--- config.mk ---
export PLATFORM = asap7
export DESIGN_NAME = vend_ctrl_param
export DESIGN_NICKNAME = d
export VERILOG_FILES = /design/src/rtl/vend_pkg.sv /design/src/rtl/vend_timer.sv /design/src/rtl/vend_ctrl_param.sv
export SDC_FILE = /design/constraint.sdc
export NUM_CORES = 1
export LEC_CHECK = 0
export ABC_AREA = 1
export ABC_CLOCK_PERIOD_IN_PS = 250
export BUFFER_PORTS_ARGS = -buffer_cell BUFx2_ASAP7_75t_R
export CAP_MARGIN = 20
export CORE_AREA = 0.8 0.8 10.7 10.9
export CORNER = BC
export CTS_CLUSTER_DIAMETER = 30
export CTS_CLUSTER_SIZE = 10
export DETAILED_ROUTE_END_ITERATION = 7
export DIE_AREA = 0 0 11.5 11.7
export PLACE_DENSITY = 0.81
export SYNTH_ARGS = -nofsm -noshare
export SYNTH_HDL_FRONTEND = slang
export SYNTH_HIERARCHICAL = 1
export SYNTH_MINIMUM_KEEP_SIZE = 0
export SYNTH_SLANG_ARGS = --single-unit
--- constraint.sdc ---
# times in ps, capacitances in fF
create_clock -name clk -period 250 [get_ports clk]
set_input_delay 12.5 -clock clk [delete_from_list [all_inputs] [get_ports clk]]
set_output_delay 12.5 -clock clk [all_outputs]
set_load 3 [all_outputs]
--- src/rtl/vend_pkg.sv ---
// Shared types and constants for the multi-product vending controller:
// coin encodings, coin values and the controller state set.
package vend_pkg;

    typedef enum logic [1:0] {
        COIN_5   = 2'b00,
        COIN_10  = 2'b01,
        COIN_25  = 2'b10,
        COIN_100 = 2'b11
    } coin_e;

    localparam int unsigned VAL_5   = 5;
    localparam int unsigned VAL_10  = 10;
    localparam int unsigned VAL_25  = 25;
    localparam int unsigned VAL_100 = 100;

    typedef enum logic [1:0] {
        COLLECT  = 2'b00,
        WAIT_SEL = 2'b01,
        VEND     = 2'b10
    } state_e;

    // Cents for a coin code; 7 bits is enough for the largest coin.
    function automatic logic [6:0] coin_value(input logic [1:0] code);
        case (code)
            COIN_5:   coin_value = 7'(VAL_5);
            COIN_10:  coin_value = 7'(VAL_10);
            COIN_25:  coin_value = 7'(VAL_25);
            default:  coin_value = 7'(VAL_100);
        endcase
    endfunction

endpackage

--- src/rtl/vend_timer.sv ---
// Loadable down-counter: start loads CYCLES, done is high on the last
// counted cycle, clear aborts the count.
module vend_timer #(
    parameter  int CYCLES = 100,
    localparam int W      = $clog2(CYCLES + 1)
) (
    input  logic clk,
    input  logic reset,
    input  logic start,
    input  logic clear,
    output logic done
);

    logic [W-1:0] count;

    // NOTE: sequential state uses non-blocking assignments so every register
    // samples the pre-edge values of its neighbours.
    always_ff @(posedge clk or posedge reset) begin
        if (reset)
            count <= '0;
        else if (clear)
            count <= '0;
        else if (start)
            count <= W'(CYCLES);
        else if (count != '0)
            count <= count - W'(1);
    end

    assign done = (count == W'(1));

endmodule

--- src/rtl/vend_ctrl_param.sv ---
// Multi-product vending FSM: collects coins up to PRICE, vends the selected
// product for VEND_CYCLES, and latches the running total on clear.
module vend_ctrl_param
    import vend_pkg::*;
#(
    parameter int CLK_HZ      = 100,
    parameter int VEND_CYCLES = CLK_HZ,
    parameter int PRICE       = 70,
    parameter int NUM_PROD    = 3,
    parameter int SEL_W       = 2,
    parameter int AMT_W       = 8,
    parameter int TOT_W       = 16,
    parameter int CHANGE_EN   = 0
) (
    input  logic                clk,
    input  logic                reset,
    input  logic                coin_valid,
    input  logic [1:0]          coin_type,
    output logic                coin_ready,
    input  logic                sel_valid,
    input  logic [SEL_W-1:0]    sel_id,
    input  logic                clr_req,
    output logic [NUM_PROD-1:0] vend,
    output logic [AMT_W-1:0]    credit,
    output logic [TOT_W-1:0]    total_disp,
    output logic                change_valid,
    output logic [AMT_W-1:0]    change_amt,
    output logic                sel_err
);

    state_e              state, state_next;
    logic [AMT_W-1:0]    credit_next;
    logic [TOT_W-1:0]    total_acc, total_next, disp_next;
    logic [NUM_PROD-1:0] vend_next;
    logic                change_valid_next, sel_err_next;
    logic [AMT_W-1:0]    change_amt_next;
    logic                timer_start, timer_clear, timer_done;

    vend_timer #(.CYCLES(VEND_CYCLES)) u_timer (
        .clk   (clk),
        .reset (reset),
        .start (timer_start),
        .clear (timer_clear),
        .done  (timer_done)
    );

    assign coin_ready = (state == COLLECT);

    // NOTE: every output of this block gets a default before any branch, so
    // no path leaves a variable unassigned and no latch is inferred.
    always_comb begin
        state_next        = state;
        credit_next       = credit;
        total_next        = total_acc;
        disp_next         = total_disp;
        vend_next         = vend;
        change_valid_next = 1'b0;
        change_amt_next   = '0;
        sel_err_next      = 1'b0;
        timer_start       = 1'b0;
        timer_clear       = 1'b0;

        // Clear wins over every other event, including a coin in the same cycle.
        if (clr_req) begin
            disp_next   = total_acc;
            total_next  = '0;
            credit_next = '0;
            vend_next   = '0;
            timer_clear = 1'b1;
            state_next  = COLLECT;
        end else begin
            case (state)
                COLLECT: begin
                    if (coin_valid) begin
                        credit_next = credit + AMT_W'(coin_value(coin_type));
                        total_next  = total_acc + TOT_W'(coin_value(coin_type));
                        if (credit_next >= AMT_W'(PRICE))
                            state_next = WAIT_SEL;
                    end
                end
                WAIT_SEL: begin
                    if (sel_valid) begin
                        if (int'(sel_id) < NUM_PROD) begin
                            vend_next   = NUM_PROD'(1) << sel_id;
                            credit_next = '0;
                            timer_start = 1'b1;
                            state_next  = VEND;
                            if (CHANGE_EN != 0 && credit > AMT_W'(PRICE)) begin
                                change_valid_next = 1'b1;
                                change_amt_next   = credit - AMT_W'(PRICE);
                            end
                        end else begin
                            sel_err_next = 1'b1;
                        end
                    end
                end
                VEND: begin
                    if (timer_done) begin
                        vend_next  = '0;
                        state_next = COLLECT;
                    end
                end
                default: begin
                    state_next  = COLLECT;
                    credit_next = '0;
                    vend_next   = '0;
                    timer_clear = 1'b1;
                end
            endcase
        end
    end

    always_ff @(posedge clk or posedge reset) begin
        if (reset) begin
            state        <= COLLECT;
            credit       <= '0;
            total_acc    <= '0;
            total_disp   <= '0;
            vend         <= '0;
            change_valid <= 1'b0;
            change_amt   <= '0;
            sel_err      <= 1'b0;
        end else begin
            state        <= state_next;
            credit       <= credit_next;
            total_acc    <= total_next;
            total_disp   <= disp_next;
            vend         <= vend_next;
            change_valid <= change_valid_next;
            change_amt   <= change_amt_next;
            sel_err      <= sel_err_next;
        end
    end

endmodule

# Word-level counts from Yosys, hierarchy flattened

Cells that the tools add are included.
Widths: inputs -> output; s select.

Bits in registers: 53
Bits of input ports: 9
Logic and storage cells: 73

Add/subtract/negate cells: 3
Order comparisons: 2
Equal/unequal tests: 12
Shifts and indexed selects: 1
Mux-type cells: 37
Reductions and logical operators: 11

Operator list:

| operator            | number |
|---|---|
| $mux 16             | 3 |
| $mux 7              | 6 |
| $mux 8              | 4 |
| $pmux 8 s3          | 1 |
| $pmux 7 s3          | 1 |
| $add 16x7->16       | 1 |
| $mux 2              | 6 |
| $mux 3              | 4 |
| $mux 1              | 10 |
| $ne 3x3->1 const B  | 3 |
| $pmux 3 s3          | 1 |
| $add 8x7->8         | 1 |
| $ge 8x7->1 const B  | 1 |
| $reduce_and 4->1    | 2 |
| $eq 7x1->1 const B  | 1 |
| $reduce_bool 7->1   | 1 |
| $sub 7x1->7 const B | 1 |
| $pmux 2 s3          | 1 |
| $reduce_and 5->1    | 1 |
| $eq 2x1->1 const B  | 2 |
| $eq 2x2->1 const B  | 2 |
| $logic_not 2->1     | 2 |
| $reduce_bool 2->1   | 2 |
| $ne 3x1->1 const B  | 1 |
| other kinds (8)     | 8 |

# Longest topological paths before layout

Gate-level depths: netlist of the first run.

Depth in word-level cells: 11
Gate-level depth with buffers: 14
Gate-level depth less buffers: 13

# Cells and area by module

The synthesis of the first run kept the hierarchy.

By module, submodules not included:

| module          | instances | cells an instance | area each (um^2) | seq. area each (um^2) |
|---|---|---|---|---|
| vend_ctrl_param | 1         | 352               | 44.119           | 17.438 |
| vend_timer      | 1         | 46                | 6.517            | 2.654 |

# Worst setup path before layout of the first run

Ideal clock, no wire load.

Path kind: in2reg
Start: in coin_type[0]
End: reg total_acc[9]
Library setup time: 14.9 ps
Arrival time: 232.5 ps
Setup slack: 2.5 ps
Cell stages on the path: 14
Cells stage by stage: BUFx3 -> INVx1 -> NOR2x1 -> AO21x1 -> AND2x2 -> INVx1 -> FAx1 -> INVx1 -> OR4x1 -> NAND2x1 -> AND2x4 -> NAND2x2 -> AND2x4 -> NOR2x2

Longest elaborated chain between the ends: 9
Elaborated cells on any way between the ends: 11

RTL lines:

| element                                  | RTL line               | RTL |
|---|---|---|
| from (decl)                              | vend_ctrl_param.sv:18  | `input logic [1:0] coin_type,` |
| $eq 2x2->1, or another cell as far along | vend_pkg.sv:25         | `case (code)` |
| $pmux 7 s3 (*)                           | vend_pkg.sv:25         |  |
| $mux 7 (*)                               | vend_ctrl_param.sv:74  | `if (coin_valid) begin` |
| $mux 7 (*)                               | vend_ctrl_param.sv:72  | `case (state)` |
| $mux 7 (*)                               | vend_ctrl_param.sv:64  | `if (clr_req) begin` |
| $add 16x7->16 (*)                        | vend_ctrl_param.sv:76  | `total_next = total_acc + TOT_W'(coin_value(coin_type));` |
| $mux 16 (*)                              | vend_ctrl_param.sv:74  |  |
| $mux 16 (*)                              | vend_ctrl_param.sv:72  |  |
| $mux 16 (*)                              | vend_ctrl_param.sv:64  |  |
| to (signal assigned)                     | vend_ctrl_param.sv:126 | `total_acc <= total_next;` |
| to (decl)                                | vend_ctrl_param.sv:33  | `logic [TOT_W-1:0] total_acc, total_next, disp_next;` |

Mark *: on every way between the ends. The rest lies on a longest branch, timed or not. The select of a mux whose other input is x is not followed.
A chain may end at the register's enable or synchronous reset.

# Worst setup path in the final report of the first run

Start: reg total_acc[0]
End: reg total_acc[11]

Longest elaborated chain between the ends: 4

RTL lines:

| element       | RTL line |
|---|---|
| $add 16x7->16 | vend_ctrl_param.sv:76 |
| $mux 16       | vend_ctrl_param.sv:74 |
| $mux 16       | vend_ctrl_param.sv:72 |
| $mux 16       | vend_ctrl_param.sv:64 |

No other way between the ends. The select of a mux whose other input is x is not followed.

==> summary.md, run 1 <==
| Metric | Value |
|---|---|
| Status | `complete, no violations` |
| Setup ws final | `6.943 ps` |
| Worst setup SP type | `register` |
| Hold_ws | `2.954 ps` |
| Synth Warn # | `33` |
| Initial core utilization | `51.29%` |
| Share of cells above drive strength 1 | `23.77%` |
| Largest net degree at the start of global routing | `33` |
| Die Y-Extent | `11.70 microns` |
| Routability cong. | `0.5849` |
| Vias in the first global route | `~3,300` |
| Die W | `between 10 and 15 microns` |
| Tcrit/Tclk final | `97.22%` |
| Placed Area | `57.85 sq um` |
| DRC | `0` |
| Reg clk slew, reported paths | `between 30 and 40 ps` |
| Fin Setup TNS | `0 ps` |
| Grt ovf | `0` |
| Antenna Diode Count | `0` |
| Cell Count, Final, Fillers Out | `583` |
| IO Port Bufs | `37` |
| Sequential cell area | `20.09 sq um` |
| P_leak | `29.63 nW` |
| Worst slack at placement | `8.683 ps` |
| Detail Route Antenna Nets | `0` |
| CTS Sinks | `53` |
| Max Root-Sink Buffers | `2` |
| Fmax | `around 4.1 GHz` |
| First-pass GRT wire length | `1463 microns` |
| Rows | `37` |
| Critical Path AT | `between 200 and 300 ps` |
| Final slew viol count | `0` |
| Io pins | `47` |
| Die area | `~130 sq um` |
| HP Class | `in -> reg` |
| Dpl cells | `563` |
| Final Cell Area | `59.79 sq um` |
| Final wirelength | `866 microns` |
| Final setup fails | `0` |
| Seq cells post-synth | `53` |
| CTS H-tree lvls | `2` |
| Cell area after synthesis | `50.64 sq um` |
| Fillers | `roughly 530` |
| Final Skew | `approximately 4.6 ps` |
| VDD IR-drop max | `0.005314 V` |
| Avg WL per Cell | `around 1.5 microns` |
| Multi-input gate area | `25.17 sq um` |
| Crit end category | `register` |
| Final Hold Vio Count | `0` |
| Placeable core region | `98.72 sq um` |
| Drt pass-1 iters | `4` |
| Total CTS buffers | `5` |
| Slew HR | `between 50% and 60%` |
| Vias per std cell | `5.991` |
| Worst Tran Pin Value | `~140 ps` |
| CTS tree | `built` |
| Critical path class | `reg -> reg` |
| DR vias | `3,493` |
| Area delta synth->final | `18.08%` |
| Crit path max fanout | `4` |
| Root Buffer | `BUFx2` |
| Cells after Synth | `just under 400` |
| Pwr/cell area | `19,180 nW/um^2` |
| Seq/Total Area, Yosys | `39.68%` |
| Fin crit period | `243.1 ps` |
| Cell variety after synth | `34` |
| Worst Path Required | `282 ps` |
| Starting DRT DRC Count | `67` |
| GR Util All Layers | `around 8%` |
| Total Nets Final | `520` |
| Syn Area/Cell | `around 0.13 sq um` |
| Detail Placement HPWL | `678.9 microns` |
| Max_cap viols | `0` |
| Clk Latency, worst-skew pair | `44 ps` |
-- path summary, 6_finish.rpt --
kind / startpoint / end / slack (ps) / cells past startpoint
max: total_acc[0]$_DFFE_PP0P_ / total_acc[11]$_DFFE_PP0P_ / 7 / 11
min: sel_id[0] / vend[1]$_DFFE_PP0P_ / 3 / 4
max reg2reg: total_acc[0]$_DFFE_PP0P_ / total_acc[11]$_DFFE_PP0P_ / 7 / 11
min reg2reg: credit[6]$_DFFE_PP0P_ / credit[6]$_DFFE_PP0P_ / 41 / 1
max in group asynchronous: reset / total_acc[14]$_DFFE_PP0P_ / 159 / 5
min in group asynchronous: reset / u_timer/count[1]$_DFFE_PP0P_ / 13 / 6
-- kinds of logic after synthesis --
group | count (synthesis) | share of synthesized area, %
buf+inv | 105 | 10.37
xor+xnor | 15 | 4.780
other cells | 3 | 0.2591
fa+ha+maj | 3 | 1.209
flops | 53 | 39.68
compound gates | 95 | 19.49
simple gates | 124 | 24.22
-- layer usage --
layer	vias to the layer above	global-route usage, %	routed length [microns]
M2	1898	18.45	321
M7	-	0	0
M5	0	2.069	18
M6	0	0	0
M4	27	2.500	89
M1	1382	-	-
M3	186	16.79	436
-- cell type report --
type	count	share of cell area, %
multi-input cells	237	42.09
flip-flops and latches	53	33.60
repair buffers	61	7.901
inverters	88	6.608
tie cells	62	4.535
well taps	74	3.609
clock buffers	6	0.9998
clock inverters	2	0.6584
-- cells in the final DEF (no fill, tap or decap), types with 2 or more instances in the layout --
cell,n
AND2x4,2
AO32x1,5
AOI21x1,16
NOR2x1,51
BUFx3,14
NOR2x2,3
AND4x1,3
OAI22x1,3
AND3x1,15
NAND2x1,22
NAND3x1,4
NOR3x1,4
INVx2,7
OAI21x1,19
TIEHIx1,53
BUFx2,51
DFFASRHQNx1,53
AO21x1,43
NAND2x2,7
AND2x2,9
TIELOx1,9
OA21x2,7
XNOR2x2,4
XOR2x2,10
INVx1,81
FAx1,3
-- per-stage QoR --
step	utilization, %	total power [mW]
finish	60.57	1.147
global placement	58.60	0.9704
global route	60.57	1.191
detailed placement	58.60	0.9787
floorplan	-	0.8906
CTS	60.20	1.148
-- report_power, final --
group	switching [mW]	internal, mW	total, mW	leakage (nW)
sequential	0.0631	0.297	0.360	5.43
clock	0.109	0.0619	0.171	0.589
combinational	0.369	0.247	0.616	23.6
total	0.541	0.606	1.15	29.6
-- flip-flops by register name, indices dropped and copies added (netlist names) --
register,count
sel_err,1
credit,8
vend,3
state,2
total_disp,16
u_timer/count,7
total_acc,16
-- synth_stat cells --
master / n / area share [%]
OAI22x1: 3 / 0.86
AO21x1: 43 / 7.4
AND2x4: 2 / 0.58
OR4x1: 1 / 0.20
AND3x1: 15 / 2.6
BUFx2: 15 / 2.2
INVx2: 5 / 0.58
BUFx6f: 1 / 0.29
OAI21x1: 19 / 4.4
AO32x1: 5 / 1.2
OA211x2: 1 / 0.23
FAx1: 3 / 1.2
NAND2x2: 7 / 2.0
TIELOx1: 1 / 0.086
NOR2x2: 3 / 0.86
AOI211x1: 1 / 0.35
AOI21x1: 16 / 3.7
XOR2x1: 1 / 0.35
AND3x2: 1 / 0.20
DFFASRHQNx1: 53 / 40
XOR2x2: 10 / 3.2
NOR2x1: 51 / 8.8
BUFx3: 1 / 0.17
NOR3x1: 4 / 1.3
TIEHIx1: 2 / 0.17
NAND3x1: 4 / 1.3
NAND2x1: 22 / 3.8
OA21x2: 7 / 1.4
INVx1: 83 / 7.2
OR5x1: 1 / 0.23
AND4x2: 1 / 0.23
AND2x2: 9 / 1.6
XNOR2x2: 4 / 1.3
AND4x1: 3 / 0.60
-- what timing repair did --
action,CTS,global route
endpoints found under the setup margin,0,4
setup buffers,0,3
resized for setup,0,2
hold buffers,8,1
endpoints found under the hold margin,27,7
-- critical path, stage by stage (launching register included) --
cell and delay (ps):
DFFASRHQNx1 51, INVx2 10, AO21x1 15, AND2x2 18
INVx2 8, FAx1 15, INVx1 12, OR4x1 31
AOI21x1 19, NAND2x1 15, NAND2x1 15, AND3x2 21
Power figures use the tool's default switching activity.
==> run 2: changes to the inputs <==
--- a/config.mk
+++ b/config.mk
@@ -15,7 +15,9 @@
 export CTS_CLUSTER_SIZE = 10
 export DETAILED_ROUTE_END_ITERATION = 7
 export DIE_AREA = 0 0 11.5 11.7
-export PLACE_DENSITY = 0.81
+export PLACE_DENSITY = 0.88
+export RECOVER_POWER = 100
+export REMOVE_ABC_BUFFERS = 1
 export SYNTH_ARGS = -nofsm -noshare
 export SYNTH_HDL_FRONTEND = slang
 export SYNTH_HIERARCHICAL = 1
==> summary.md, run 2 (synthesized netlist as in run 1, its figures left out) <==
| Metric | Value |
|---|---|
| Final Hold Vio Count | `0 (unchanged)` |
| Fmax | `4.076 GHz (-0.94%)` |
| CP max stage delay | `47 ps (-3 ps)` |
| Largest net degree at the start of global routing | `34 (+3.0%)` |
| Slew HR | `66.19% (+9.1 points)` |
| DR top layer | `M5` |
| Max Root-Sink Buffers | `2 (unchanged)` |
| CTS H-tree lvls | `2 (unchanged)` |
| Die area | `134.6 sq um (unchanged)` |
| Vias in the first global route | `3,502 (+5.7%)` |
| Antenna Diode Count | `0 (unchanged)` |
| Worst slack at placement | `7.218 ps (-1.465 ps)` |
| CTS Sinks | `53 (unchanged)` |
| Max_cap viols | `0 (unchanged)` |
| Worst Path Required | `280 ps (-2 ps)` |
| Critical path class | `reg -> reg` |
| VDD IR-drop max | `0.006605 V (+24%)` |
| CP Depth | `11 (unchanged)` |
| Final setup fails | `0 (unchanged)` |
| Most frequent cells in the layout | `INVx1 (85), BUFx2 (55), DFFASRHQNx1 (53), TIEHIx1 (53), NOR2x1 (51)` |
| Fin Setup TNS | `0 ps (unchanged)` |
| HP Class | `in -> reg` |
| Commonest non-fill, non-tap cell in the layout | `INVx1` |
| Post-CTS resize count | `0 (unchanged)` |
| Die W | `11.50 microns (unchanged)` |
| Vias per std cell | `6.076 (+1.4%)` |
| Die Y-Extent | `11.70 microns (unchanged)` |
| P_leak | `28.92 nW (-2.4%)` |
| Worst path cell trace | `INVx1, AO21x1, AND2x2, INVx1, FAx1, INVx1, OR4x1, AOI21x1, NAND2x1, NAND2x1, AND3x2` |
| Final slew viol count | `0 (unchanged)` |
| Clk Latency, worst-skew pair | `43 ps (about the same)` |
| Fin crit period | `245.4 ps (+2.302 ps)` |
| Total CTS buffers | `5 (unchanged)` |
| RSZ-0062 raised after global routing | `no` |
| DR vias | `3,518 (+0.72%)` |
| Hold path depth | `4 (unchanged)` |
| Power Total | `1.124 mW (-2.0%)` |
| Grt ovf | `0 (unchanged)` |
| Status | `complete, no violations` |
| Rows | `37 (unchanged)` |
| Critical path's slowest cell | `DFFASRHQNx1` |
| Reg clk slew, reported paths | `34 ps (-3 ps)` |
| Worst setup SP type | `register` |
| IO Port Bufs | `37 (unchanged)` |
| Worst Tran Pin Value | `108.2 ps (-29.17 ps)` |
| Starting DRT DRC Count | `59 (-12%)` |
| M2 wire length | `303 microns (-5.6%)` |
| Final wirelength | `896 microns (+3.5%)` |
| Crit path max fanout | `4 (unchanged)` |
| Detail Route Antenna Nets | `0 (unchanged)` |
| CTS tree | `built` |
| Tcrit/Tclk final | `98.14% (+0.92 points)` |
| Reg-to-reg slack, setup | `5 ps (-2 ps)` |
| M3 wire len | `486 microns (+11%)` |
| Final Skew | `4.514 ps (-0.1139 ps)` |
| Initial core utilization | `51.29% (unchanged)` |
| Share of cells above drive strength 1 | `22.38% (-1.4 points)` |
| Critical Path AT | `275 ps (about the same)` |
| Top delay family on crit path | `simple AND/OR/NAND/NOR gates` |
| Placed Area | `57.85 sq um (unchanged)` |
| Detail Placement HPWL | `703.5 microns (+3.6%)` |
| Final Cell Area | `58.99 sq um (-1.3%)` |
| M4 Wirelength | `83 microns (-6.7%)` |
| Regs by FF count | `total_acc: 16 flops, total_disp: 16 flops, credit: 8 flops` |
| Pwr/cell area | `19,050 nW/um^2 (-0.70%)` |
| Area delta synth->final | `16.50%` |
| GR Util All Layers | `8.666% (+0.53 points)` |
| Avg WL per Cell | `1.547 microns (+4.2%)` |
| DRC | `0 (unchanged)` |
| Drt pass-1 iters | `4 (unchanged)` |
| Total Nets Final | `517 (-0.58%)` |
| Io pins | `47 (unchanged)` |
| Root Buffer | `BUFx2` |
| Setup ws final | `4.641 ps (-2.302 ps)` |
| R2R cell count | `11 (unchanged)` |
| Final core utilization | `59.75% (-0.81 points)` |
| Placeable core region | `98.72 sq um (unchanged)` |
| Worst Path Buf+Inv | `3 (unchanged)` |
| Crit end category | `register` |
| First-pass GRT wire length | `1557 microns (+6.4%)` |
| Routability cong. | `0.5724 (-2.1%)` |
| Crit-path most repeated cell | `INVx1` |
## run 2: cell count changes in the layout (fill, tap and decap cells not counted)
cell | before | now
BUFx3 | 14 | 8
BUFx2 | 51 | 55
INVx1 | 81 | 85
INVx2 | 7 | 3
AND2x2 | 9 | 10
AND2x4 | 2 | 1
BUFx12 | 1 | 0
BUFx8 | 0 | 1
CKINVDCx5p33 | 1 | 0
INVx3 | 1 | 0
## run 2: path summary, 6_finish.rpt
| check | endpoint | startpoint |
|---|---|---|
| max in group asynchronous | total_disp[0]$_DFFE_PP0P_ | reset |
| min reg2reg | total_acc[10]$_DFFE_PP0P_ | total_acc[10]$_DFFE_PP0P_ |
| max | total_acc[11]$_DFFE_PP0P_ | total_acc[0]$_DFFE_PP0P_ |
| min | vend[2]$_DFFE_PP0P_ | sel_id[1] |
| max reg2reg | total_acc[11]$_DFFE_PP0P_ | total_acc[0]$_DFFE_PP0P_ |
| min in group asynchronous | u_timer/count[2]$_DFFE_PP0P_ | reset |
## run 2: worst min-delay path: stages
cell and delay [ps]:
BUFx2 10, BUFx2 14, AND4x1 13, AO21x1 12
## run 2: metrics by stage
stage	hold slack, ps	instances
floorplan	9.943	440
global placement	23.62	563
detailed placement	23.42	563
CTS	3.559	578
global route	3.030	579
finish	3.262	579
## run 2: what timing repair did
item | in CTS | in global routing
setup buffers | 0 | 1
endpoints found under the setup margin | 0 | 1
endpoints found under the hold margin | 24 | 0
hold buffers | 8 | 0
## run 2: cell type report
| cell class | instances | area, sq um |
|---|---|---|
| Tie cell | 62 | 2.712 |
| Sequential cell | 53 | 20.09 |
| Multi-Input combinational cell | 237 | 25.11 |
| Inverter | 88 | 3.893 |
| Clock buffer | 7 | 0.6124 |
| Fill cell | 548 | 39.73 |
| Timing Repair Buffer | 58 | 4.418 |
| Tap cell | 74 | 2.158 |
## run 2: routing by layer
metal,track usage (%),up-vias
M1,-,1375
M2,17.72,1909
M3,20.06,203
M4,2.353,31
M5,1.791,0
M6,0,0
M7,0,-
## run 2: report_power, final
| part | internal [mW] | leakage [nW] | switching (mW) | total [mW] |
|---|---|---|---|---|
| combinational | 0.244 | 23.1 | 0.371 | 0.616 |
| sequential | 0.297 | 5.43 | 0.0641 | 0.361 |
| clock | 0.0505 | 0.413 | 0.0963 | 0.147 |
| total | 0.592 | 28.9 | 0.532 | 1.12 |
==> run 3: changes to the inputs <==
--- a/config.mk
+++ b/config.mk
@@ -5,16 +5,15 @@
 export SDC_FILE = /design/constraint.sdc
 export NUM_CORES = 1
 export LEC_CHECK = 0
-export ABC_AREA = 1
 export ABC_CLOCK_PERIOD_IN_PS = 250
 export BUFFER_PORTS_ARGS = -buffer_cell BUFx2_ASAP7_75t_R
 export CAP_MARGIN = 20
-export CORE_AREA = 0.8 0.8 10.7 10.9
+export CORE_AREA = 0.8 0.8 10.8 11
 export CORNER = BC
 export CTS_CLUSTER_DIAMETER = 30
 export CTS_CLUSTER_SIZE = 10
 export DETAILED_ROUTE_END_ITERATION = 7
-export DIE_AREA = 0 0 11.5 11.7
+export DIE_AREA = 0 0 11.6 11.8
 export PLACE_DENSITY = 0.88
 export RECOVER_POWER = 100
 export REMOVE_ABC_BUFFERS = 1
==> summary.md, run 3 <==
| Metric | Value |
|---|---|
| Root Buffer | `BUFx2` |
| Cell variety after synth | `36 (+5.9%)` |
| Worst Path Required | `297 ps (+18 ps)` |
| Vias in the first global route | `3,584 (+2.3%)` |
| VDD IR-drop max | `0.005604 V (-15%)` |
| Largest family of logic cells by synthesized area | `simple AND/OR/NAND/NOR gates` |
| Pwr/cell area | `17,620 nW/um^2 (-7.5%)` |
| Crit path max fanout | `3 (-1)` |
| Final slew viol count | `0 (unchanged)` |
| First-pass GRT wire length | `1560 microns (+0.19%)` |
| Final wirelength | `924 microns (+3.1%)` |
| CTS Sinks | `53 (unchanged)` |
| Avg WL per Cell | `1.561 microns (+0.86%)` |
| CP max stage delay | `49 ps (+2 ps)` |
| Detail Route Antenna Nets | `0 (unchanged)` |
| IO Port Bufs | `37 (unchanged)` |
| HP Class | `in -> reg` |
| Regs by FF count | `total_acc: 16 flops, total_disp: 16 flops, credit: 8 flops` |
| Cells after Synth | `398 (unchanged)` |
| Most frequent cells in the layout | `BUFx2 (68), INVx1 (63), DFFASRHQNx1 (53), TIEHIx1 (53), OA21x2 (27)` |
| Area delta synth->final | `19.02%` |
| Tcrit/Tclk final | `100.0% (+1.9 points)` |
| Predominant post-synthesis flop cell | `DFFASRHQNx1` |
| Antenna Diode Count | `0 (unchanged)` |
| Routability cong. | `0.5686 (-0.66%)` |
| Cell area after synthesis | `51.50 sq um (+1.7%)` |
| Die area | `136.9 sq um (+1.7%)` |
| Synth area leader | `DFFASRHQNx1` |
| RSZ-0062 raised after global routing | `yes` |
| Xor/xnor share of the synthesized area | `5.379% (+0.60 points)` |
| Worst path cell trace | `BUFx3, OR3x1, OA31x2, OA211x2, FAx1, XNOR2x2, XNOR2x2, OR3x1, OA21x2, AO21x1` |
| Final Hold Vio Count | `0 (unchanged)` |
| Clk Latency, worst-skew pair | `46 ps (+3 ps)` |
| Share of cells above drive strength 1 | `34.94% (+13 points)` |
| DRC | `0 (unchanged)` |
| Initial core utilization | `51.60% (+0.31 points)` |
| Rows | `37 (unchanged)` |
| Simple-gate area share of the yosys netlist | `23.67% (-0.55 points)` |
| Hold_ws | `3.363 ps (+0.1010 ps)` |
| Synth Warn # | `33 (unchanged)` |
| Drt pass-1 iters | `3 (-1)` |
| Status | `finished, violations left` |
| Final Skew | `5.623 ps (+1.109 ps)` |
| Die Y-Extent | `11.80 microns (+0.85%)` |
| Total Nets Final | `529 (+2.3%)` |
| DR vias | `3,735 (+6.2%)` |
| Setup ws final | `-0.04144 ps (-4.682 ps)` |
| P_leak | `31.69 nW (+9.5%)` |
| Commonest non-fill, non-tap cell in the layout | `BUFx2` |
| Syn Area/Cell | `0.1294 sq um (+1.7%)` |
| Failing checks | `negative setup slack` |
| Final Cell Area | `61.29 sq um (+3.9%)` |
| Max_cap viols | `0 (unchanged)` |
| Crit end category | `register` |
| Detail Placement HPWL | `690.6 microns (-1.8%)` |
| Adder-Cell Fraction of Synth Area | `1.444% (+0.23 points)` |
| Total CTS buffers | `5 (unchanged)` |
| Post-synthesis compound-gate area fraction | `19.25% (-0.24 points)` |
| GR Util All Layers | `8.545% (-0.12 points)` |
| Post-synth ARST share | `100.0% (unchanged)` |
| Starting DRT DRC Count | `100 (+69%)` |
| Main area contributors after synthesis | `DFFASRHQNx1 (39%), INVx1 (5.4%), OA21x2 (5.4%), BUFx2 (4.4%), XNOR2x2 (4.4%)` |
| Max Root-Sink Buffers | `2 (unchanged)` |
| Grt ovf | `0 (unchanged)` |
| Final setup fails | `1 (+1)` |
| Post-synth top cells | `INVx1 (63), DFFASRHQNx1 (53), BUFx2 (31), OA21x2 (27)` |
| Seq cells post-synth | `53 (unchanged)` |
| Fin crit period | `250.0 ps (+4.682 ps)` |
| Slew HR | `64.68% (-1.5 points)` |
| Fmax | `3.999 GHz (-1.9%)` |
| Worst Tran Pin Value | `113.0 ps (+4.837 ps)` |
| Most frequent cell after synthesis | `INVx1` |
| Critical Path AT | `297 ps (+22 ps)` |
| Vias per std cell | `6.309 (+3.8%)` |
| Critical path's slowest cell | `DFFASRHQNx1` |
| Reg clk slew, reported paths | `39 ps (+5 ps)` |
| CTS tree | `built` |
| Post-synth top area share | `39.01% (-0.66 points)` |
| Seq/Total Area, Yosys | `39.01% (-0.66 points)` |
| Largest net degree at the start of global routing | `36 (+5.9%)` |
| Post-CTS resize count | `0 (unchanged)` |
| CTS H-tree lvls | `2 (unchanged)` |
| Worst setup SP type | `register` |
| Placed Area | `59.03 sq um (+2.0%)` |
| Io pins | `47 (unchanged)` |
| Placeable core region | `99.80 sq um (+1.1%)` |
| Die W | `11.60 microns (+0.87%)` |
| Critical path class | `reg -> reg` |
==> run 3: changes by cell type in the layout (fill, tap and decap cells not counted), moves of 14 or more <==
cell and change:
AO21x1 -19, BUFx3 +14, INVx1 -22, NOR2x1 -38
OA21x2 +20, OR3x1 +19
==> run 3: stage by stage <==
step                std cells  total power [mW]  setup WS, ps  setup TNS (ps)  utilization, %
finish                    592             1.080      -0.04144        -0.04144           61.42
global route              592             1.118        -8.127          -8.127           61.42
CTS                       590             1.083        0.3868               0           61.39
detailed placement        564            0.9198        -2.655          -2.655           59.15
global placement          564            0.9097         3.992               0           59.15
floorplan                 422            0.7869        -12.21          -55.45               -
==> run 3: timing repair <==
| action | CTS | global route |
|---|---|---|
| hold buffers | 16 | 1 |
| hold endpoints to repair | 31 | 1 |
| pin swaps | 5 | 2 |
| setup endpoints to repair | 1 | 2 |
| setup buffers | 2 | 1 |
==> run 3: area by class of cell <==
| class | count | area [sq um] |
|---|---|---|
| inverter | 65 | 2.872 |
| tie | 62 | 2.712 |
| multi-input combinational | 242 | 25.62 |
| sequential | 53 | 20.09 |
| fill | 537 | 38.51 |
| timing repair buffer | 88 | 6.955 |
| clock buffer | 5 | 0.3645 |
| clock inverter | 3 | 0.5249 |
| tap | 74 | 2.158 |
==> run 3: path summary, 6_finish.rpt <==
kind                       slack, ps                  start                            to  cells after the start
max                            -0.04  credit[0]$_DFFE_PP0P_          state[0]$_DFFE_PP0P_                     10
min                                3             coin_valid         credit[6]$_DFFE_PP0P_                      3
max reg2reg                    -0.04  credit[0]$_DFFE_PP0P_          state[0]$_DFFE_PP0P_                     10
min reg2reg                       41    vend[1]$_DFFE_PP0P_           vend[1]$_DFFE_PP0P_                      1
max in group asynchronous        139                  reset         credit[1]$_DFFE_PP0P_                      6
min in group asynchronous          8                  reset  u_timer/count[4]$_DFFE_PP0P_                      6
==> run 3: power breakdown <==
group	internal [mW]	switching [mW]	total (mW)
clock network	0.0394	0.118	0.157
logic	0.271	0.298	0.569
registers	0.296	0.0569	0.353
total	0.607	0.473	1.08
==> run 3: metal layers <==
layer	wire length, microns	part of all wire [%]	global-route usage [%]	up-vias
M1	-	-	-	1476
M2	329	36	18.50	2032
M3	488	53	19.11	207
M4	87	9.4	2.182	20
M5	18	1.9	1.678	0
M6	0	0	0	0
M7	0	0	0	-
==> run 3: critical path, delay by kind of cell (launching register included) <==
family,cells,cell delay [ps]
buffers and inverters,1,18
xor gates and xnor gates,2,52
AOI/OAI and AO/OA,4,74
and+or+nand+nor,2,40
DFF,1,49
adders and majority gates,1,18
==> run 3: kinds of logic after synthesis <==
| family | after synthesis |
|---|---|
| AO/OA/AOI/OAI | 89 |
| XOR/XNOR | 17 |
| adder cells (fa/ha/maj) | 4 |
| buffers and inverters | 100 |
| flip-flops | 53 |
| other | 3 |
| AND/OR/NAND/NOR | 132 |
